<file path="config.mk">
export PLATFORM = asap7
export DESIGN_NAME = instr_sequencer
export DESIGN_NICKNAME = d
export VERILOG_FILES = /design/src/rtl/instr_sequencer.sv
export SDC_FILE = /design/constraint.sdc
export NUM_CORES = 1
export LEC_CHECK = 0
export ABC_AREA = 1
export BUFFER_PORTS_ARGS = -buffer_cell BUFx2_ASAP7_75t_R
export CORE_UTILIZATION = 42
export CORNER = BC
export CTS_CLUSTER_SIZE = 14
export DETAILED_ROUTE_END_ITERATION = 12
export SLEW_MARGIN = 20
export SYNTH_ARGS = -nofsm -noshare
export SYNTH_HDL_FRONTEND = slang
export SYNTH_SLANG_ARGS = --single-unit
</file>
<file path="constraint.sdc">
# times in ps, capacitances in fF
create_clock -name clk -period 420 [get_ports clk]
set_input_delay 21 -clock clk [delete_from_list [all_inputs] [get_ports clk]]
set_output_delay 21 -clock clk [all_outputs]
set_load 3 [all_outputs]
</file>
<file path="src/rtl/instr_sequencer.sv">
// instr_sequencer: buffers {func,rx,ry,data} instructions in a small FIFO and issues them one at a
// time to the control unit as a single-cycle w pulse. Optional WAIT timeout: define SEQ_TIMEOUT_EN.
module instr_sequencer #(
  parameter int unsigned DEPTH = 4,
  parameter int unsigned AW    = 2
`ifdef SEQ_TIMEOUT_EN
  , parameter int unsigned TIMEOUT = 16
`endif
) (
  input  logic          clk,
  input  logic          rst,
  input  logic          in_valid,
  output logic          in_ready,
  input  logic [2:0]    in_func,
  input  logic [3:0]    in_rx,
  input  logic [3:0]    in_ry,
  input  logic [3:0]    in_data,
  output logic          w,
  output logic [2:0]    func,
  output logic [3:0]    rx,
  output logic [3:0]    ry,
  output logic [3:0]    data,
  input  logic          done,
  output logic          busy,
  output logic [AW:0]   fifo_count,
  output logic [7:0]    issued_count,
  output logic [1:0]    seq_state,
  output logic          error
);

  localparam int unsigned CW = AW + 1;

  typedef struct packed {
    logic [2:0] func;
    logic [3:0] rx;
    logic [3:0] ry;
    logic [3:0] data;
  } instr_t;

  typedef enum logic [1:0] {
    IDLE  = 2'b00,
    ISSUE = 2'b01,
    WAIT  = 2'b10
  } state_t;

  state_t        state_q, state_d;
  instr_t        mem [DEPTH];
  instr_t        in_word;
  instr_t        instr_q;
  logic [AW-1:0] wr_ptr, rd_ptr;
  logic [CW-1:0] count_q;
  logic [7:0]    issued_q;
  logic          push, pop;
  logic          fifo_nonempty;
  logic          timeout_hit;

  assign in_word       = {in_func, in_rx, in_ry, in_data};
  assign fifo_nonempty = (count_q != '0);
  assign in_ready      = rst & (count_q < CW'(DEPTH));
  assign push          = in_valid & in_ready;

  // FIFO storage and pointers; the head is only read from the registered count, so no fall-through.
  always_ff @(posedge clk) begin
    if (push) mem[wr_ptr] <= in_word;
  end

  always_ff @(posedge clk) begin
    if (!rst) begin
      wr_ptr  <= '0;
      rd_ptr  <= '0;
      count_q <= '0;
    end else begin
      if (push) wr_ptr <= wr_ptr + AW'(1);
      if (pop)  rd_ptr <= rd_ptr + AW'(1);
      case ({push, pop})
        2'b10:   count_q <= count_q + CW'(1);
        2'b01:   count_q <= count_q - CW'(1);
        default: count_q <= count_q;
      endcase
    end
  end

  // State register.
  always_ff @(posedge clk) begin
    if (!rst) state_q <= IDLE;
    else      state_q <= state_d;
  end

  // Next state and pop; done wins over a timeout in the same WAIT cycle.
  always_comb begin
    state_d = state_q;
    pop     = 1'b0;
    unique case (state_q)
      IDLE: begin
        if (fifo_nonempty) begin
          pop     = 1'b1;
          state_d = ISSUE;
        end
      end
      ISSUE: state_d = WAIT;
      WAIT: begin
        if (done) begin
          if (fifo_nonempty) begin
            pop     = 1'b1;
            state_d = ISSUE;
          end else begin
            state_d = IDLE;
          end
        end else if (timeout_hit) begin
          state_d = IDLE;
        end
      end
      default: state_d = IDLE;
    endcase
  end

  // Issued instruction fields and issue counter.
  always_ff @(posedge clk) begin
    if (!rst) begin
      instr_q  <= '0;
      issued_q <= '0;
    end else begin
      if (pop)              instr_q  <= mem[rd_ptr];
      if (state_q == ISSUE) issued_q <= issued_q + 8'd1;
    end
  end

`ifdef SEQ_TIMEOUT_EN
  localparam int unsigned TW = $clog2(TIMEOUT + 1);

  logic [TW-1:0] wait_cnt;
  logic          err_q;

  assign timeout_hit = (state_q == WAIT) && (wait_cnt == TW'(TIMEOUT - 1));

  // Counts WAIT cycles without done; error is sticky until reset.
  always_ff @(posedge clk) begin
    if (!rst) begin
      wait_cnt <= '0;
      err_q    <= 1'b0;
    end else begin
      if (state_q == ISSUE)                 wait_cnt <= '0;
      else if ((state_q == WAIT) && !done)  wait_cnt <= wait_cnt + TW'(1);
      if (timeout_hit && !done)             err_q    <= 1'b1;
    end
  end

  assign error = err_q;
`else
  assign timeout_hit = 1'b0;
  assign error       = 1'b0;
`endif

  assign w            = (state_q == ISSUE);
  assign busy         = (state_q != IDLE) | fifo_nonempty;
  assign fifo_count   = count_q;
  assign issued_count = issued_q;
  assign seq_state    = state_q;
  assign func         = instr_q.func;
  assign rx           = instr_q.rx;
  assign ry           = instr_q.ry;
  assign data         = instr_q.data;

endmodule
</file>
<file path="asap7_excerpts/config.mk">
# From asap7/config.mk (excerpt)
# A value set with ?= is a default, which the design's own settings replace.
export DONT_USE_CELLS          = *x1p*_ASAP7* *xp*_ASAP7*
export DONT_USE_CELLS          += SDF* ICG*
export PLACE_DENSITY ?= 0.60
export MIN_ROUTING_LAYER       ?= M2
export MIN_CLK_ROUTING_LAYER   ?= M4
export MAX_ROUTING_LAYER       ?= M7
</file>
<file path="asap7_excerpts/tech.lef">
# From asap7/lef/asap7_tech_1x_201209.lef (excerpt)
LAYER M2
  TYPE ROUTING ;
  DIRECTION HORIZONTAL ;
  WIDTH 0.018 ;
  PITCH 0.045 0.036 ;
END M2
LAYER M3
  TYPE ROUTING ;
  DIRECTION VERTICAL ;
  PITCH 0.036 ;
  WIDTH 0.018 ;
END M3
LAYER M4
  TYPE ROUTING ;
  DIRECTION HORIZONTAL ;
  PITCH 0.048 ;
  WIDTH 0.024 ;
END M4
LAYER M5
  TYPE ROUTING ;
  DIRECTION VERTICAL ;
  PITCH 0.048 ;
  WIDTH 0.024 ;
END M5
LAYER M6
  TYPE ROUTING ;
  DIRECTION HORIZONTAL ;
  PITCH 0.064 ;
  WIDTH 0.032 ;
END M6
LAYER M7
  TYPE ROUTING ;
  DIRECTION VERTICAL ;
  PITCH 0.064 ;
  WIDTH 0.032 ;
  TYPE ROUTING ;
  DIRECTION VERTICAL ;
END M7
# From asap7/lef/asap7sc7p5t_28_R_1x_220121a.lef (excerpt)
SITE asap7sc7p5t
  CLASS CORE ;
  SIZE 0.054 BY 0.270 ;
END asap7sc7p5t
</file>
<file path="asap7_excerpts/setRC.tcl">
# From asap7/setRC.tcl (excerpt)
# kohm/um and fF/um, for estimates until the routed wires are extracted.
set_layer_rc -layer M2 -resistance 4.62311E-02 -capacitance 1.84542E-01
set_layer_rc -layer M3 -resistance 3.63251E-02 -capacitance 1.53955E-01
set_layer_rc -layer M4 -resistance 2.03083E-02 -capacitance 1.89434E-01
set_layer_rc -layer M5 -resistance 1.93005E-02 -capacitance 1.71593E-01
set_layer_rc -layer M6 -resistance 1.18619E-02 -capacitance 1.76146E-01
set_layer_rc -layer M7 -resistance 1.25311E-02 -capacitance 1.47030E-01
set_wire_rc -signal -resistance 3.23151E-02 -capacitance 1.73323E-01
set_wire_rc -clock -resistance 5.13971E-02 -capacitance 1.44549E-01
</file>
<file path="asap7_excerpts/cells.lib">
/* Excerpt of the cell library that the flow read, with its values unchanged. Cells: for some kinds
   of gate, the type with the most instances after synthesis of the first run. It also covers part
   of the worst setup path after layout of the first run. Some of that path's arcs have their delay
   table, in full. Units and nominal conditions, the same in each file, are given once. Other cells,
   attributes and tables are omitted. */
/* asap7/lib/NLDM/asap7sc7p5t_AO_RVT_FF_nldm_211120.lib.gz */
library (asap7sc7p5t_AO_RVT_FF_nldm_211120) {
  delay_model : table_lookup;
  capacitive_load_unit (1,ff);
  leakage_power_unit : "1pW";
  time_unit : "1ps";
  voltage_unit : "1V";
  input_threshold_pct_fall : 50;
  input_threshold_pct_rise : 50;
  nom_temperature : 0;
  nom_voltage : 0.77;
  output_threshold_pct_fall : 50;
  output_threshold_pct_rise : 50;
  slew_lower_threshold_pct_fall : 10;
  slew_lower_threshold_pct_rise : 10;
  slew_upper_threshold_pct_fall : 90;
  slew_upper_threshold_pct_rise : 90;
  operating_conditions (PVT_0P77V_0C) {
    process : 1;
    temperature : 0;
    voltage : 0.77;
  }
  lu_table_template (delay_template_7x7_x1) {
    variable_1 : input_net_transition;
    variable_2 : total_output_net_capacitance;
  }
  cell (AO21x1_ASAP7_75t_R) {
    area : 0.08748;
    leakage_power () {
      value : 82.0151;
    }
    pin (Y) {
      direction : output;
      function : "(A1 * A2) + (B)";
      timing () {
        related_pin : "A1";
        timing_sense : positive_unate;
        timing_type : combinational;
        cell_fall (delay_template_7x7_x1) {
          index_1 ("5, 10, 20, 40, 80, 160, 320");
          index_2 ("0.72, 1.44, 2.88, 5.76, 11.52, 23.04, 46.08");
          values ( \
            "14.2571, 16.4411, 20.2241, 27.1479, 40.5492, 67.1766, 120.356", \
            "15.7496, 17.9323, 21.7202, 28.649, 42.0583, 68.6894, 121.87", \
            "18.6259, 20.8265, 24.6215, 31.5558, 44.9752, 71.6158, 124.8", \
            "22.8343, 25.0844, 28.9883, 36.0342, 49.4996, 76.1285, 129.303", \
            "28.8652, 31.261, 35.103, 42.2648, 55.7363, 82.5066, 135.692", \
            "37.7409, 40.306, 44.4185, 51.5643, 65.0574, 91.8543, 145.171", \
            "51.3679, 54.197, 58.655, 65.942, 79.5256, 106.239, 159.547" \
          );
        }
      }
    }
    pin (A1) {
      direction : input;
      capacitance : 0.620008;
    }
    pin (A2) {
      direction : input;
      capacitance : 0.634173;
    }
    pin (B) {
      direction : input;
      capacitance : 0.634463;
    }
  }
}
/* asap7/lib/NLDM/asap7sc7p5t_INVBUF_RVT_FF_nldm_220122.lib.gz */
library (asap7sc7p5t_INVBUF_RVT_FF_nldm_211120) {
  cell (INVx1_ASAP7_75t_R) {
    area : 0.04374;
    leakage_power () {
      value : 32.6162;
    }
    pin (Y) {
      direction : output;
      function : "!A";
    }
    pin (A) {
      direction : input;
      capacitance : 0.683716;
    }
  }
}
/* asap7/lib/NLDM/asap7sc7p5t_OA_RVT_FF_nldm_211120.lib.gz */
library (asap7sc7p5t_OA_RVT_FF_nldm_211120) {
  lu_table_template (delay_template_7x7_x1) {
    variable_1 : input_net_transition;
    variable_2 : total_output_net_capacitance;
  }
  cell (OA21x2_ASAP7_75t_R) {
    area : 0.10206;
    pin (Y) {
      direction : output;
      function : "(A1 * B) + (A2 * B)";
      timing () {
        related_pin : "A1";
        timing_sense : positive_unate;
        timing_type : combinational;
        cell_rise (delay_template_7x7_x1) {
          index_1 ("5, 10, 20, 40, 80, 160, 320");
          index_2 ("1.44, 2.88, 5.76, 11.52, 23.04, 46.08, 92.16");
          values ( \
            "15.7801, 18.3333, 22.7067, 30.6648, 46.0091, 76.4574, 137.218", \
            "17.2546, 19.8084, 24.1784, 32.1385, 47.4927, 77.9388, 138.706", \
            "20.0816, 22.6091, 26.9702, 34.9336, 50.287, 80.7305, 141.501", \
            "24.225, 26.8158, 31.2289, 39.2793, 54.6635, 85.1009, 145.87", \
            "29.7245, 32.3504, 36.7253, 44.8101, 60.2376, 90.7811, 151.581", \
            "36.7667, 39.6099, 44.1351, 52.1451, 67.4722, 97.9856, 158.933", \
            "45.6464, 48.9037, 53.8097, 61.9531, 77.3175, 107.738, 168.625" \
          );
        }
      }
    }
    pin (A1) {
      direction : input;
      capacitance : 0.618357;
    }
    pin (A2) {
      direction : input;
      capacitance : 0.64849;
    }
    pin (B) {
      direction : input;
      capacitance : 0.636321;
    }
  }
}
/* asap7/lib/NLDM/asap7sc7p5t_SIMPLE_RVT_FF_nldm_211120.lib.gz */
library (asap7sc7p5t_SIMPLE_RVT_FF_nldm_250407) {
  lu_table_template (delay_template_7x7) {
    variable_1 : input_net_transition;
    variable_2 : total_output_net_capacitance;
  }
  cell (NAND2x1_ASAP7_75t_R) {
    area : 0.08748;
    pin (Y) {
      direction : output;
      function : "(!A) + (!B)";
      timing () {
        related_pin : "B";
        timing_sense : negative_unate;
        timing_type : combinational;
        cell_rise (delay_template_7x7) {
          index_1 ("5, 10, 20, 40, 80, 160, 320");
          index_2 ("0.72, 1.44, 2.88, 5.76, 11.52, 23.04, 46.08");
          values ( \
            "6.22961, 8.31209, 12.2772, 19.9626, 35.14, 65.3641, 125.764", \
            "7.80387, 9.91639, 13.8902, 21.6295, 36.8554, 67.1283, 127.512", \
            "10.0462, 12.84, 17.2648, 25.0184, 40.2995, 70.6058, 131.058", \
            "13.3297, 16.99, 22.7989, 31.8865, 47.2529, 77.6117, 138.115", \
            "18.2496, 23.0692, 30.6842, 42.7136, 61.0688, 91.7357, 152.261", \
            "25.8527, 32.0535, 42.1948, 58.0262, 82.2779, 119.461, 180.477", \
            "38.1517, 46.3585, 59.5284, 80.5217, 112.785, 161.697, 236.168" \
          );
        }
      }
    }
    pin (A) {
      direction : input;
      capacitance : 1.07898;
    }
    pin (B) {
      direction : input;
      capacitance : 1.08055;
    }
  }
  cell (NOR2x1_ASAP7_75t_R) {
    area : 0.08748;
    cell_leakage_power : 45.8729;
    leakage_power () {
      value : 45.8729;
    }
    pin (Y) {
      direction : output;
      function : "(!A * !B)";
    }
    pin (A) {
      direction : input;
      capacitance : 1.08944;
    }
    pin (B) {
      direction : input;
      capacitance : 1.10419;
    }
  }
}
/* asap7/lib/NLDM/asap7sc7p5t_SEQ_RVT_FF_nldm_220123.lib */
library (asap7sc7p5t_SEQ_RVT_FF_nldm_220123) {
  cell (DFFHQNx1_ASAP7_75t_R) {
    area : 0.2916;
    leakage_power () {
      value : 150.698;
    }
    pin (QN) {
      direction : output;
      function : "IQN";
    }
    pin (CLK) {
      direction : input;
      capacitance : 0.52201;
    }
    pin (D) {
      direction : input;
      capacitance : 0.62135;
    }
    ff (IQN,IQNN) {
      clocked_on : "CLK";
      next_state : "!D";
    }
  }
}
</file>
---- Word level (Yosys, flattened, before mapping) ----
Memory sizes are Yosys's and may differ from the RTL's. A register that Yosys moved wholly into a read port is not among the register bits.
Index checks and enable logic that the tools add are counted.
storage, ports and cells
  memories ................................ 1
  word-level logic and storage cells ...... 37
  output and inout bits ................... 32
  bits in registers ....................... 17
  bits of input ports ..................... 19
  RAM bits ................................ 60
memories
  name  depth  width  rd ports  clocked after Yosys merged registers in  write ports  line  text
  mem   4      15     1         1                                        1            47    instr_t mem [DEPTH];
operators by class
  bitwise logic cells ..................... 3
  magnitude comparators ................... 1
  reduce and logical (&&, ||, !) cells .... 6
  equality and inequality tests ........... 6
  add/sub/neg operators ................... 5
  mux-type cells .......................... 10
operators by type and width
  operator                                                                count
  8-bit by 1-bit adder with 8-bit output (second input constant)          1
  2-bit one-hot mux with 3 select lines                                   1
  3-bit one-hot mux with 2 select lines                                   1
  1-bit 2-to-1 mux                                                        5
  2-bit by 1-bit adder with 2-bit output (second input constant)          2
  2-bit by 1-bit equality test with 1-bit output (second input constant)  2
  2-bit equality test (second input constant)                             2
  2-bit 2-to-1 mux                                                        2
  2-bit inequality test (second input constant)                           2
  2-bit nonzero test                                                      2
  3-bit by 1-bit adder with 3-bit output (second input constant)          1
  3-bit < comparator (second input constant)                              1
  3-bit nonzero test                                                      1
  3-bit by 1-bit subtractor with 3-bit output (second input constant)     1
  1-bit bitwise AND                                                       2
  2-bit zero test                                                         1
  1-bit one-hot mux with 2 select lines                                   1
  2-bit AND reduction                                                     1
  1-bit zero test                                                         1
  1-bit bitwise OR                                                        1

---- Longest topological paths before layout ----
Gate-level depths: netlist of the first run.
  depth in word-level cells ............... 6
  mapped depth ............................ 8
  depth with buffers taken out ............ 7

---- Worst setup path after synthesis of the first run ----
OpenSTA, ideal clock, no wires.
  path type ............................... register -> register
  start ................................... reg count_q[1] (netlist: fifo_count[1])
  end ..................................... reg, netlist name data[3]
  clock period less this slack ............ 176.3 ps
  cell stages (with the launch flop) ...... 7
  path buffers ............................ 1
  library setup time ...................... 15.2 ps
  slack ................................... 243.7 ps
  required time ........................... 404.8 ps
  arrival ................................. 161.1 ps
  cell sequence ........................... DFFHQNx1 NAND2x2 INVx4 AOI21x1 BUFx6f AND3x1 OA31x2
between the ends
  cells in the longest elaborated chain, start to end .. 4
ends and longest elaborated chain
  what                                     line     text
  start: declaration                       51       logic [CW-1:0] count_q;
  start signal: assignment                 76       2'b10: count_q <= count_q + CW'(1);
  start signal: assignment                 77       2'b01: count_q <= count_q - CW'(1);
  start signal: assignment                 78       default: count_q <= count_q;
  3-bit nonzero test *                     58       assign fifo_nonempty = (count_q != '0);
  1-bit 2-to-1 mux *                       95, 103
  1-bit 2-to-1 mux                         102      if (done) begin
  1-bit one-hot mux with 2 select lines *  93       unique case (state_q)
Mark *: on every way between the ends. The rest lies on a longest branch, timed or not.
A chain may end at the register's enable or synchronous reset.

---- Use of the excerpt's cells after synthesis of the first run ----
instances and area
  cell              count  area (µm²)
  AO21x1            107    9.360
  DFFHQNx1          92     26.827
  NOR2x1            88     7.698
  INVx1             39     1.706
  OA21x2            27     2.756
  NAND2x1           22     1.925
  other types (23)  99     11.212
  total             474    61.484

---- Slew, load and delay along the final worst setup path of the first run ----
Extracted parasitics: loads include the wires, and delays are computed at the effective capacitance, not at the whole load.
launch
  path type ............................... register -> register
  launch clock arrival .................... 48.0 ps
arc by arc
  cell      pins       edge in and out  input wire delay (ps)  slew at the input (ps)  output load (fF)  cell delay (ps)  arrival at the output (ps)
  DFFHQNx1  CLK -> QN  rise -> rise     0.0                    19.5                    0.71              37.7             85.7
  BUFx3     A -> Y     rise -> rise     0.0                    12.2                    34.33             37.7             123.4
  INVx2     A -> Y     rise -> fall     11.1                   85.2                    23.10             52.6             187.1
  AO21x1    A1 -> Y    fall -> fall     2.7                    75.2                    0.70              28.1             217.9
  AO21x1    B -> Y     fall -> fall     0.1                    8.6                     1.21              17.2             235.1
  NAND2x1   B -> Y     fall -> rise     0.1                    11.1                    1.32              9.8              245.0
  OA21x2    A1 -> Y    rise -> rise     0.3                    13.5                    0.65              16.8             262.2
end of the path
  arrival ................................. 262.2 ps
  required time ........................... 461.2 ps
  slack ................................... 199.1 ps

==> results of run 1 <==
synthesized netlist by cell type, types with 3 or more instances:
master    number
AO21x1       107
DFFHQNx1      92
NOR2x1        88
INVx1         39
OA21x2        27
NAND2x1       22
BUFx2         16
AND3x1        12
BUFx6f        11
AOI21x1       10
AND2x2         8
OAI21x1        7
AND3x4         4
OA31x2         4
OR2x2          4
BUFx4f         3
INVx2          3
NAND3x1        3
sequential cells by signal (all words and copies together) (netlist names):
register      count
fifo_count        3
seq_state         2
mem              60
wr_ptr            2
issued_count      8
rx                4
rd_ptr            2
data              4
ry                4
func              3
power groups by stage:
stage / clock, mW / sequential [mW] / combinational (mW)
floorplan: 0 / 0.638 / 0.561
global placement: 0 / 0.655 / 0.598
detailed placement: 0 / 0.657 / 0.609
CTS: 0.214 / 0.643 / 0.617
global route: 0.223 / 0.650 / 0.643
finish: 0.210 / 0.642 / 0.612
cell families after synthesis:
logic type / count (synthesis) / share of synthesized area [%]
AOI/OAI and AO/OA: 157 / 24.9
xor gates and xnor gates: 2 / 0.522
buffers and inverters: 74 / 8.42
DFF: 92 / 43.6
other: 1 / 0.0711
and+or+nand+nor: 148 / 22.5
per-layer routing:
metal | routed length, um | global-route usage (%) | part of all wire (%)
M7 | 0 | 0 | 0
M4 | 74 | 2.00 | 7.3
M2 | 452 | 15.3 | 44
M6 | 0 | 0 | 0
M5 | 35 | 2.96 | 3.4
M3 | 457 | 12.0 | 45
worst min-delay path, delay by kind of cell:
family	cells	cell delay (ps)
AO/OA/AOI/OAI	2	34
buffers and inverters	1	11
stage by stage:
stage               instances  hold slack (ps)  power, mW  setup WS (ps)
finish                    628             4.87       1.46            199
global route              628             2.75       1.52            191
floorplan                 474             24.6       1.20            244
detailed placement        582             40.6       1.27            198
global placement          581             40.3       1.25            179
CTS                       628             3.04       1.47            201
final cells by class:
class	count	area, sq um
clock buffer	14	1.65
clock inverter	2	0.175
fill	773	74.3
inverter	43	1.97
multi-input combinational	307	29.4
sequential	92	26.8
tap	88	2.57
tie	1	0.0437
timing repair buffer	81	6.05
cells in the final DEF, fill, tap and decap left out, types with 2 or more instances in the layout:
cell / synthesis / routed
BUFx12: 0 / 2
BUFx2: 16 / 81
INVx1: 39 / 39
AND2x2: 8 / 8
OR4x1: 2 / 2
NAND3x1: 3 / 3
INVx2: 3 / 3
NAND2x1: 22 / 22
OA21x2: 27 / 27
AND3x1: 12 / 12
BUFx4: 0 / 9
AO21x1: 107 / 107
OA31x2: 4 / 4
OR2x2: 4 / 4
AND3x4: 4 / 4
AOI21x1: 10 / 10
NAND2x2: 2 / 2
DFFHQNx1: 92 / 92
XOR2x2: 2 / 2
NOR2x1: 88 / 88
OAI21x1: 7 / 7
worst paths after layout:
check	from	end	slack (ps)	depth (start not counted)
min	done	seq_state[1]	5	3
max	rd_ptr[1]	func[0]	199	6
min reg2reg	func[2]	func[2]	46	2
max reg2reg	rd_ptr[1]	func[0]	199	6
repair_timing:
action | in CTS | in global routing
endpoints found under the setup margin | 0 | 0
endpoints found under the hold margin | 60 | 0
hold buffers | 30 | 0
==> reports/qor.log, run 1 <==
qor: detailed_routing.drt_total_wl 1020 um
qor: setup_path.timing.critical_path.mode_cell AO21x1
qor: sta.finalSetupViolCount 0
qor: setup_path.crit_path_cell_trace BUFx3 > INVx2 > AO21x1 > AO21x1 > NAND2x1 > OA21x2
qor: placed_design.dpl.hpwl 677 um
qor: setup_path.worst-path-buf-inv 2
qor: global_route.grt_overflow_total 0
qor: detailed_routing.avgViaCountPerCell 6.21
qor: global_route.maximum_number_of_pins_on_one_net_before_global_route_repair 38
qor: detailed_routing.detailroute.via_count 3898
qor: synthesis.sequential_to_total_area_share_from_yosys_stat 43.6%
qor: flow_run.drv_cap 0
qor: setup_path.library_cell_contributing_the_largest_single_delay_on_the_critical_path INVx2
qor: cells_and_area.diodes 0
qor: die.fp.coreArea 143 sq um
qor: sta.final_period_minus_worst_setup_slack 221 ps
qor: setup_path.critical_path_required 461 ps
qor: placed_design.detailed_place.area 64.7 sq um
qor: clock_tree.clk_pin_slew_worst_paths 20 ps
qor: placed_design.buffer_ports.inserted 49
qor: clock_tree.tritoncts built
qor: setup_path.cpLargestDelayFamily buffers and inverters
qor: global_route.first_global_vias 3673
qor: clock_tree.clk-insertion-delay-late 48 ps
qor: clock_tree.clockBufferDepth 2
qor: synthesis.number_of_instances_in_the_synthesized_netlist 474
qor: synthesis.post_synth.cell_area_avg 0.130 sq um
qor: detailed_routing.postRouteAntennaNets 0
qor: sta.period_share 52.6%
qor: setup_path.critical_path_class reg -> reg
qor: power.power_frac_clock 14.3%
qor: sta.maxSlewViolCount 0
qor: power.switching_power 0.505 mW
qor: synthesis.number_of_flip_flops_and_latches_in_the_synthesized_netlist 92
qor: sta.setup-tns-final 0 ps
qor: clock_tree.cts.sinks 92
qor: power.power.switching_fraction 34.5%
qor: sta.clock.fmax 4.53 GHz
qor: cells_and_area.net_total_in_the_final_layout 554
qor: synthesis.yosysWarningCount 1
qor: synthesis.synth_fp_nets 493
qor: setup_path.critical-path-max-stage-delay 53 ps
qor: synthesis.asyncSetResetFlopFracSynth 0%
qor: clock_tree.cts_post_setup_buffers_inserted 0
qor: power.power_report.internal_total 0.959 mW
qor: detailed_routing.detail_route.drc_violations 0
qor: sta.final-hold-violation-count 0
qor: cells_and_area.synthToLayoutAreaGrowth 11.8%
qor: sta.timing.max_slew.rel_slack 69.5%
qor: clock_tree.cell_at_the_root_of_the_clock_tree BUFx4
qor: die.chipHeight 14.1 um
qor: placed_design.gpl.final_weighted_congestion 0.537
qor: detailed_routing.route.detailed.wl_per_inst 1.62 um
qor: setup_path.crit_arrival 262 ps
qor: synthesis.syn_area 61.5 sq um
qor: sta.unrepaired_setup_endpoints_after_global_routing false
qor: synthesis.synth_top_area_share 43.6%
qor: run_status.status finished, final reports clean
qor: clock_tree.tritoncts.num_buffers 9
qor: power.cellPowerDensity 21300 nW/um^2
qor: synthesis.synth.top_cells.by_area DFFHQNx1 (44%), AO21x1 (15%), NOR2x1 (13%)
qor: clock_tree.cts_repair_resize_count 0
qor: cells_and_area.finish.utilization 48.0%
qor: sta.tightest_slew 97.7 ps
qor: power.part_of_the_power_in_registers 43.8%
qor: cells_and_area.final_area 68.7 sq um
qor: synthesis.synthDominantAreaCellType DFFHQNx1
qor: setup_path.cp-start-kind flop
qor: detailed_routing.drt_pre_antenna_iters 3
qor: synthesis.ys_dominant_reg_cell DFFHQNx1
qor: setup_path.path_max_fanout 37
qor: die.fp.dieArea 199 sq um
qor: die.width_of_the_chip 14.1 um
qor: global_route.groute.usage.overall 6.57%
qor: synthesis.yosysUniqueCellTypes 29
qor: detailed_routing.first_iter_violations 72
qor: power.share_comb_of_total_power 41.8%
qor: setup_path.kind_of_capture_point_of_the_worst_setup_path flop
qor: power.leakage 39.6 nW
qor: clock_tree.cts.htree.levels 3
qor: die.pin_count 51
qor: min_path.worst_hold_path_type in -> reg
qor: power.ir_drop 4490 uV
qor: cells_and_area.layout-drive-gt1-share 28.3%
qor: global_route.wire_length_of_the_first_global_routing_pass 1660 um
qor: die.floorplan.rows 44
qor: die.initial_core_util 43.0%
qor: sta.worst_clock_skew 2.64 ps
Power figures use the tool's default switching activity.
==> inputs of run 2 (changes only) <==
clock period = 230 ps   (was 420 ps; I/O delays follow)
==> reports/qor.log, run 2 (same netlist as run 1, synthesis figures left out) <==
qor: clock_tree.tritoncts built
qor: sta.period_share 85.4%
qor: power.fin_total_pwr 2.62 mW
qor: sta.worst_clock_skew 3.13 ps
qor: detailed_routing.drt_total_wl 1010 um
qor: setup_path.critical_path_class reg -> out
qor: cells_and_area.final_cell_mix AO21x1 (107), DFFHQNx1 (92), NOR2x1 (88)
qor: cells_and_area.final_common_cell AO21x1
qor: power.cellPowerDensity 38100 nW/um^2
qor: power.part_of_the_power_in_registers 44.0%
qor: placed_design.gpl.final_weighted_congestion 0.527
qor: detailed_routing.detailroute.via_count 3910
qor: global_route.groute.usage.overall 6.60%
qor: sta.hold-worst-slack 0.228 ps
qor: setup_path.worst-path-buf-inv 3
qor: clock_tree.cts.htree.levels 3
qor: cells_and_area.net_total_in_the_final_layout 562
qor: placed_design.post-place-cells 589
qor: clock_tree.clockBufferDepth 2
qor: setup_path.cp-startpoint seq_state[0]
qor: setup_path.cpLargestDelayFamily buffers and inverters
qor: cells_and_area.top_register_by_number_of_flip_flops mem
qor: global_route.first_global_vias 3755
qor: clock_tree.cts.sinks 92
qor: detailed_routing.avgViaCountPerCell 6.16
qor: setup_path.library_cell_contributing_the_largest_single_delay_on_the_critical_path DFFHQNx1
qor: sta.final_period_minus_worst_setup_slack 196 ps
qor: setup_path.critical_path_required 219 ps
qor: setup_path.cp-start-kind flop
qor: power.power_frac_clock 12.3%
qor: clock_tree.tritoncts.num_buffers 9
qor: sta.final-hold-violation-count 0
qor: power.power_report.internal_total 1.71 mW
qor: detailed_routing.postRouteAntennaNets 0
qor: setup_path.crit_path_cell_trace INVx2 > NAND2x1 > INVx1 > BUFx2
qor: sta.finalSetupViolCount 0
qor: die.width_of_the_chip 14.1 um
qor: cells_and_area.post_layout_nonfiller_instances 635
qor: setup_path.kind_of_capture_point_of_the_worst_setup_path primary output
qor: sta.setup-tns-final 0 ps
qor: clock_tree.clk-insertion-delay-late 48 ps
qor: detailed_routing.m3RoutedLength 456 um
qor: cells_and_area.largest_register_ffs 60
qor: sta.final.setup.worst_slack 33.6 ps
qor: power.share_comb_of_total_power 43.7%
qor: min_path.worst_hold_startpoint rst
qor: power.ir_drop 7220 uV
qor: min_path.worst_hold_path_type in -> reg
qor: global_route.wire_length_of_the_first_global_routing_pass 1690 um
qor: sta.maxSlewViolCount 0
qor: die.fp.coreArea 143 sq um
qor: setup_path.critical-path-max-stage-delay 48 ps
qor: power.leakage 39.8 nW
qor: sta.timing.max_slew.rel_slack 74.6%
qor: die.initial_core_util 43.0%
qor: die.floorplan.rows 44
qor: clock_tree.clk_pin_slew_worst_paths 20 ps
qor: flow_run.drv_cap 0
qor: detailed_routing.detail_route.drc_violations 0
qor: global_route.grt_overflow_total 0
qor: setup_path.path_max_fanout 9
qor: placed_design.buffer_ports.inserted 49
qor: sta.unrepaired_setup_endpoints_after_global_routing false
qor: die.chipHeight 14.1 um
qor: placed_design.dp_slack 32.7 ps
qor: run_status.status finished, final reports clean
qor: detailed_routing.m4RoutedLength 67 um
qor: cells_and_area.layout-drive-gt1-share 29.3%
qor: detailed_routing.route.detailed.wl_per_inst 1.60 um
qor: power.power.switching_fraction 34.9%
qor: sta.clock.fmax 5.09 GHz
qor: cells_and_area.synthToLayoutAreaGrowth 12.0%
qor: global_route.maximum_number_of_pins_on_one_net_before_global_route_repair 32
qor: placed_design.dpl.hpwl 684 um
qor: sta.tightest_slew 81.2 ps
qor: detailed_routing.drt-m2-wl 457 um
qor: die.pin_count 51
qor: power.switching_power 0.915 mW
qor: die.fp.dieArea 199 sq um
qor: setup_path.rr_startpoint fifo_count[1]
qor: detailed_routing.first_iter_violations 36
qor: setup_path.crit_arrival 185 ps
qor: cells_and_area.diodes 0
qor: clock_tree.cell_at_the_root_of_the_clock_tree BUFx4
qor: detailed_routing.drt_pre_antenna_iters 3
run 2: path summary, 6_finish.rpt:
path / endpoint / slack (ps) / depth (start not counted)
max: w / 34 / 4
min reg2reg: func[2] / 47 / 2
min: fifo_count[0] / 0.2 / 4
max reg2reg: func[0] / 34 / 6
run 2: timing repair:
item | 4_1_cts | 5_1_grt
hold buffers | 31 | 0
setup buffers | 0 | 0
hold endpoints to repair | 62 | 0
gates resized for setup | 0 | 0
run 2: per-stage QoR:
stage	util [%]	area (sq um)
finish	48.2	68.9
detailed placement	45.6	65.2
CTS	48.2	68.9
global placement	45.6	65.2
floorplan	-	61.5
global route	48.2	68.9
run 2: power by group through the flow:
stage / Clock [mW] / Combinational [mW] / Sequential [mW]
global route: 0.346 / 1.21 / 1.17
CTS: 0.330 / 1.16 / 1.16
detailed placement: 0 / 1.14 / 1.18
finish: 0.322 / 1.15 / 1.15
floorplan: 0 / 1.03 / 1.16
global placement: 0 / 1.14 / 1.18
run 2: worst register-to-register path, delay by kind of cell (launching register included):
family | cells | stage delay, ps
DFF | 1 | 56
buffers and inverters | 2 | 39
and+or+nand+nor | 1 | 20
AOI/OAI and AO/OA | 3 | 73
run 2: layer usage:
metal	vias up	track usage, %	part of all wire [%]
M5	0	2.58	3.1
M3	150	12.6	45
M6	0	0	0
M4	35	1.72	6.6
M1	1679	-	-
M2	2046	15.3	45
M7	-	0	0
run 2: final cells by class:
cell class,instances,area (sq um)
multi-input cells,307,29.4
clock buffers,14,1.33
flip-flops and latches,92,26.8
well taps,88,2.57
repair buffers,89,6.62
fillers,731,74.2
clock inverters,1,0.102
tie cells,1,0.0437
inverters,43,1.97
==> inputs of run 3 (changes only) <==
BUFFER_PORTS_ARGS = unset   (was -buffer_cell BUFx2_ASAP7_75t_R)
DONT_BUFFER_PORTS = 1   (was unset)
==> reports/qor.log, run 3 (same netlist as run 1, synthesis figures left out) <==
qor: run_status.status finished, final reports clean
qor: clock_tree.tritoncts.num_buffers 9
qor: placed_design.buffer_ports.inserted 0
qor: cells_and_area.multi_input_comb_area 29.4 sq um
qor: die.chipHeight 14.1 um
qor: detailed_routing.detailroute.via_count 3903
qor: detailed_routing.m4RoutedLength 86 um
qor: power.ir_drop 8200 uV
qor: cells_and_area.layout-drive-gt1-share 28.7%
qor: setup_path.cp-startpoint fifo_count[1]
qor: detailed_routing.detail_route.drc_violations 0
qor: flow_run.drv_cap 0
qor: sta.setup-tns-final 0 ps
qor: placed_design.dp_slack 32.3 ps
qor: sta.period_share 85.6%
qor: setup_path.critical_path_required 272 ps
qor: global_route.first_global_vias 3753
qor: power.leakage 39.9 nW
qor: power.share_comb_of_total_power 42.4%
qor: placed_design.detailed_place.area 61.5 sq um
qor: setup_path.critical_path_class reg -> reg
qor: sta.maxSlewViolCount 0
qor: sta.final.setup.worst_slack 33.1 ps
qor: min_path.worst_hold_path_type in -> reg
qor: die.pin_count 51
qor: setup_path.timing.critical_path.mode_cell AOI21x1
qor: die.fp.dieArea 199 sq um
qor: detailed_routing.drt_pre_antenna_iters 4
qor: sta.worst_clock_skew 2.69 ps
qor: cells_and_area.filler_cell_count 777
qor: sta.clock.fmax 5.08 GHz
qor: sta.final_period_minus_worst_setup_slack 197 ps
qor: detailed_routing.route.detailed.wl_per_inst 1.69 um
qor: cells_and_area.top_register_by_number_of_flip_flops mem
qor: setup_path.cp-start-kind flop
qor: detailed_routing.avgViaCountPerCell 6.19
qor: setup_path.rr_startpoint fifo_count[1]
qor: global_route.wire_length_of_the_first_global_routing_pass 1750 um
qor: setup_path.r2r_setup_slack 33 ps
qor: die.floorplan.rows 44
qor: sta.finalSetupViolCount 0
qor: setup_path.crit_path_cell_trace NAND2x2 > INVx4 > AOI21x1 > NAND2x1 > AND2x2 > OAI21x1 > BUFx2 > AOI21x1
qor: clock_tree.cell_at_the_root_of_the_clock_tree BUFx4
qor: setup_path.timing.reg2reg.worst_path_depth 8
qor: cells_and_area.net_total_in_the_final_layout 560
qor: placed_design.dpl.hpwl 695 um
qor: clock_tree.clk-insertion-delay-late 48 ps
qor: detailed_routing.drt-m2-wl 456 um
qor: power.cellPowerDensity 38900 nW/um^2
qor: setup_path.end_of_the_worst_register_to_register_path fifo_count[0]
qor: power.part_of_the_power_in_registers 42.9%
qor: clock_tree.tritoncts built
qor: clock_tree.clockBufferDepth 2
qor: power.switching_power 0.918 mW
qor: placed_design.gpl.final_weighted_congestion 0.548
qor: sta.final-hold-violation-count 0
qor: detailed_routing.postRouteAntennaNets 0
qor: cells_and_area.largest_register_ffs 60
qor: detailed_routing.m3RoutedLength 489 um
qor: die.fp.coreArea 143 sq um
qor: cells_and_area.final-seq-area 26.8 sq um
qor: cells_and_area.diodes 0
qor: power.power_report.internal_total 1.77 mW
qor: cells_and_area.final_area 69.1 sq um
qor: power.power.switching_fraction 34.1%
qor: sta.tightest_slew 86.2 ps
qor: clock_tree.cts_post_setup_buffers_inserted 0
qor: cells_and_area.synthToLayoutAreaGrowth 12.4%
qor: detailed_routing.drt_total_wl 1070 um
qor: sta.timing.max_slew.rel_slack 73.1%
qor: clock_tree.cts_repair_resize_count 0
qor: die.width_of_the_chip 14.1 um
qor: setup_path.path_max_fanout 10
qor: global_route.groute.usage.overall 6.95%
qor: clock_tree.clk_pin_slew_worst_paths 19 ps
qor: cells_and_area.final_cell_mix AO21x1 (107), DFFHQNx1 (92), NOR2x1 (88)
qor: setup_path.crit_arrival 239 ps
qor: setup_path.crit_end fifo_count[0]
qor: global_route.maximum_number_of_pins_on_one_net_before_global_route_repair 32
qor: power.power_frac_clock 14.6%
qor: setup_path.kind_of_capture_point_of_the_worst_setup_path flop
qor: clock_tree.cts.sinks 92
qor: cells_and_area.finish.utilization 48.3%
qor: detailed_routing.first_iter_violations 94
qor: cells_and_area.final_common_cell AO21x1
qor: setup_path.critical-path-max-stage-delay 58 ps
qor: sta.unrepaired_setup_endpoints_after_global_routing false
qor: die.initial_core_util 43.0%
qor: global_route.grt_overflow_total 0
qor: clock_tree.cts.htree.levels 3
qor: setup_path.library_cell_contributing_the_largest_single_delay_on_the_critical_path DFFHQNx1
## run 3: changes by cell type in the layout (fill, tap and decap cells not counted)
cell    before  now
BUFx24       0    1
BUFx2       84   79
INVx5        1    0
BUFx3        9    8
BUFx12       0    1
BUFx4f       1    2
## run 3: metal layers
metal | vias to the layer above | global-route usage, % | part of all wire (%)
M2 | 2053 | 15.8 | 43
M7 | - | 0 | 0
M6 | 0 | 0 | 0
M1 | 1673 | - | -
M3 | 141 | 13.2 | 46
M5 | 0 | 2.37 | 3.1
M4 | 36 | 2.59 | 8.1
## run 3: stage by stage
step,hold slack [ps],instances,total power [mW]
2_1_floorplan,15.1,474,2.19
3_3_place_gp,12.3,539,2.24
3_5_place_dp,12.7,539,2.25
4_1_cts,0.428,631,2.70
5_1_grt,1.20,631,2.78
6_report,2.56,631,2.69
## run 3: power by group through the flow
stage          registers (mW)  logic (mW)  clock network, mW
3_5_place_dp             1.18        1.07                  0
2_1_floorplan            1.16        1.03                  0
5_1_grt                  1.17        1.20              0.418
6_report                 1.16        1.14              0.394
4_1_cts                  1.16        1.15              0.402
3_3_place_gp             1.18        1.06                  0
## run 3: worst min-delay path by stage
stage                     startpoint             to  slack, ps  cells after the start
after global placement           rst  fifo_count[0]         12                      2
after global routing        in_ry[0]      mem[3][4]          1                      4
final                       in_ry[0]      mem[1][4]          3                      4
after CTS                   in_ry[0]      mem[0][4]        0.4                      4
after detailed placement         rst  fifo_count[0]         13                      2
after floorplan             in_rx[2]     mem[3][10]         15                      1
## run 3: what timing repair did
item	CTS	global route
hold endpoints to repair	87	0
hold buffers	79	0
setup endpoints to repair	0	0
## run 3: worst max-delay path, delay by kind of cell (launching register included)
family          cells  cell delay, ps
compound gates      3              42
buf+inv             2              26
simple gates        3              62
flops               1              58
## run 3: final cells by class
type                    count  share of cell area [%]
repair buffers             87                    9.34
flip-flops and latches     92                    38.8
multi-input cells         307                    42.6
inverters                  43                    2.85
well taps                  88                    3.71
clock buffers              13                    2.64
tie cells                   1                  0.0633
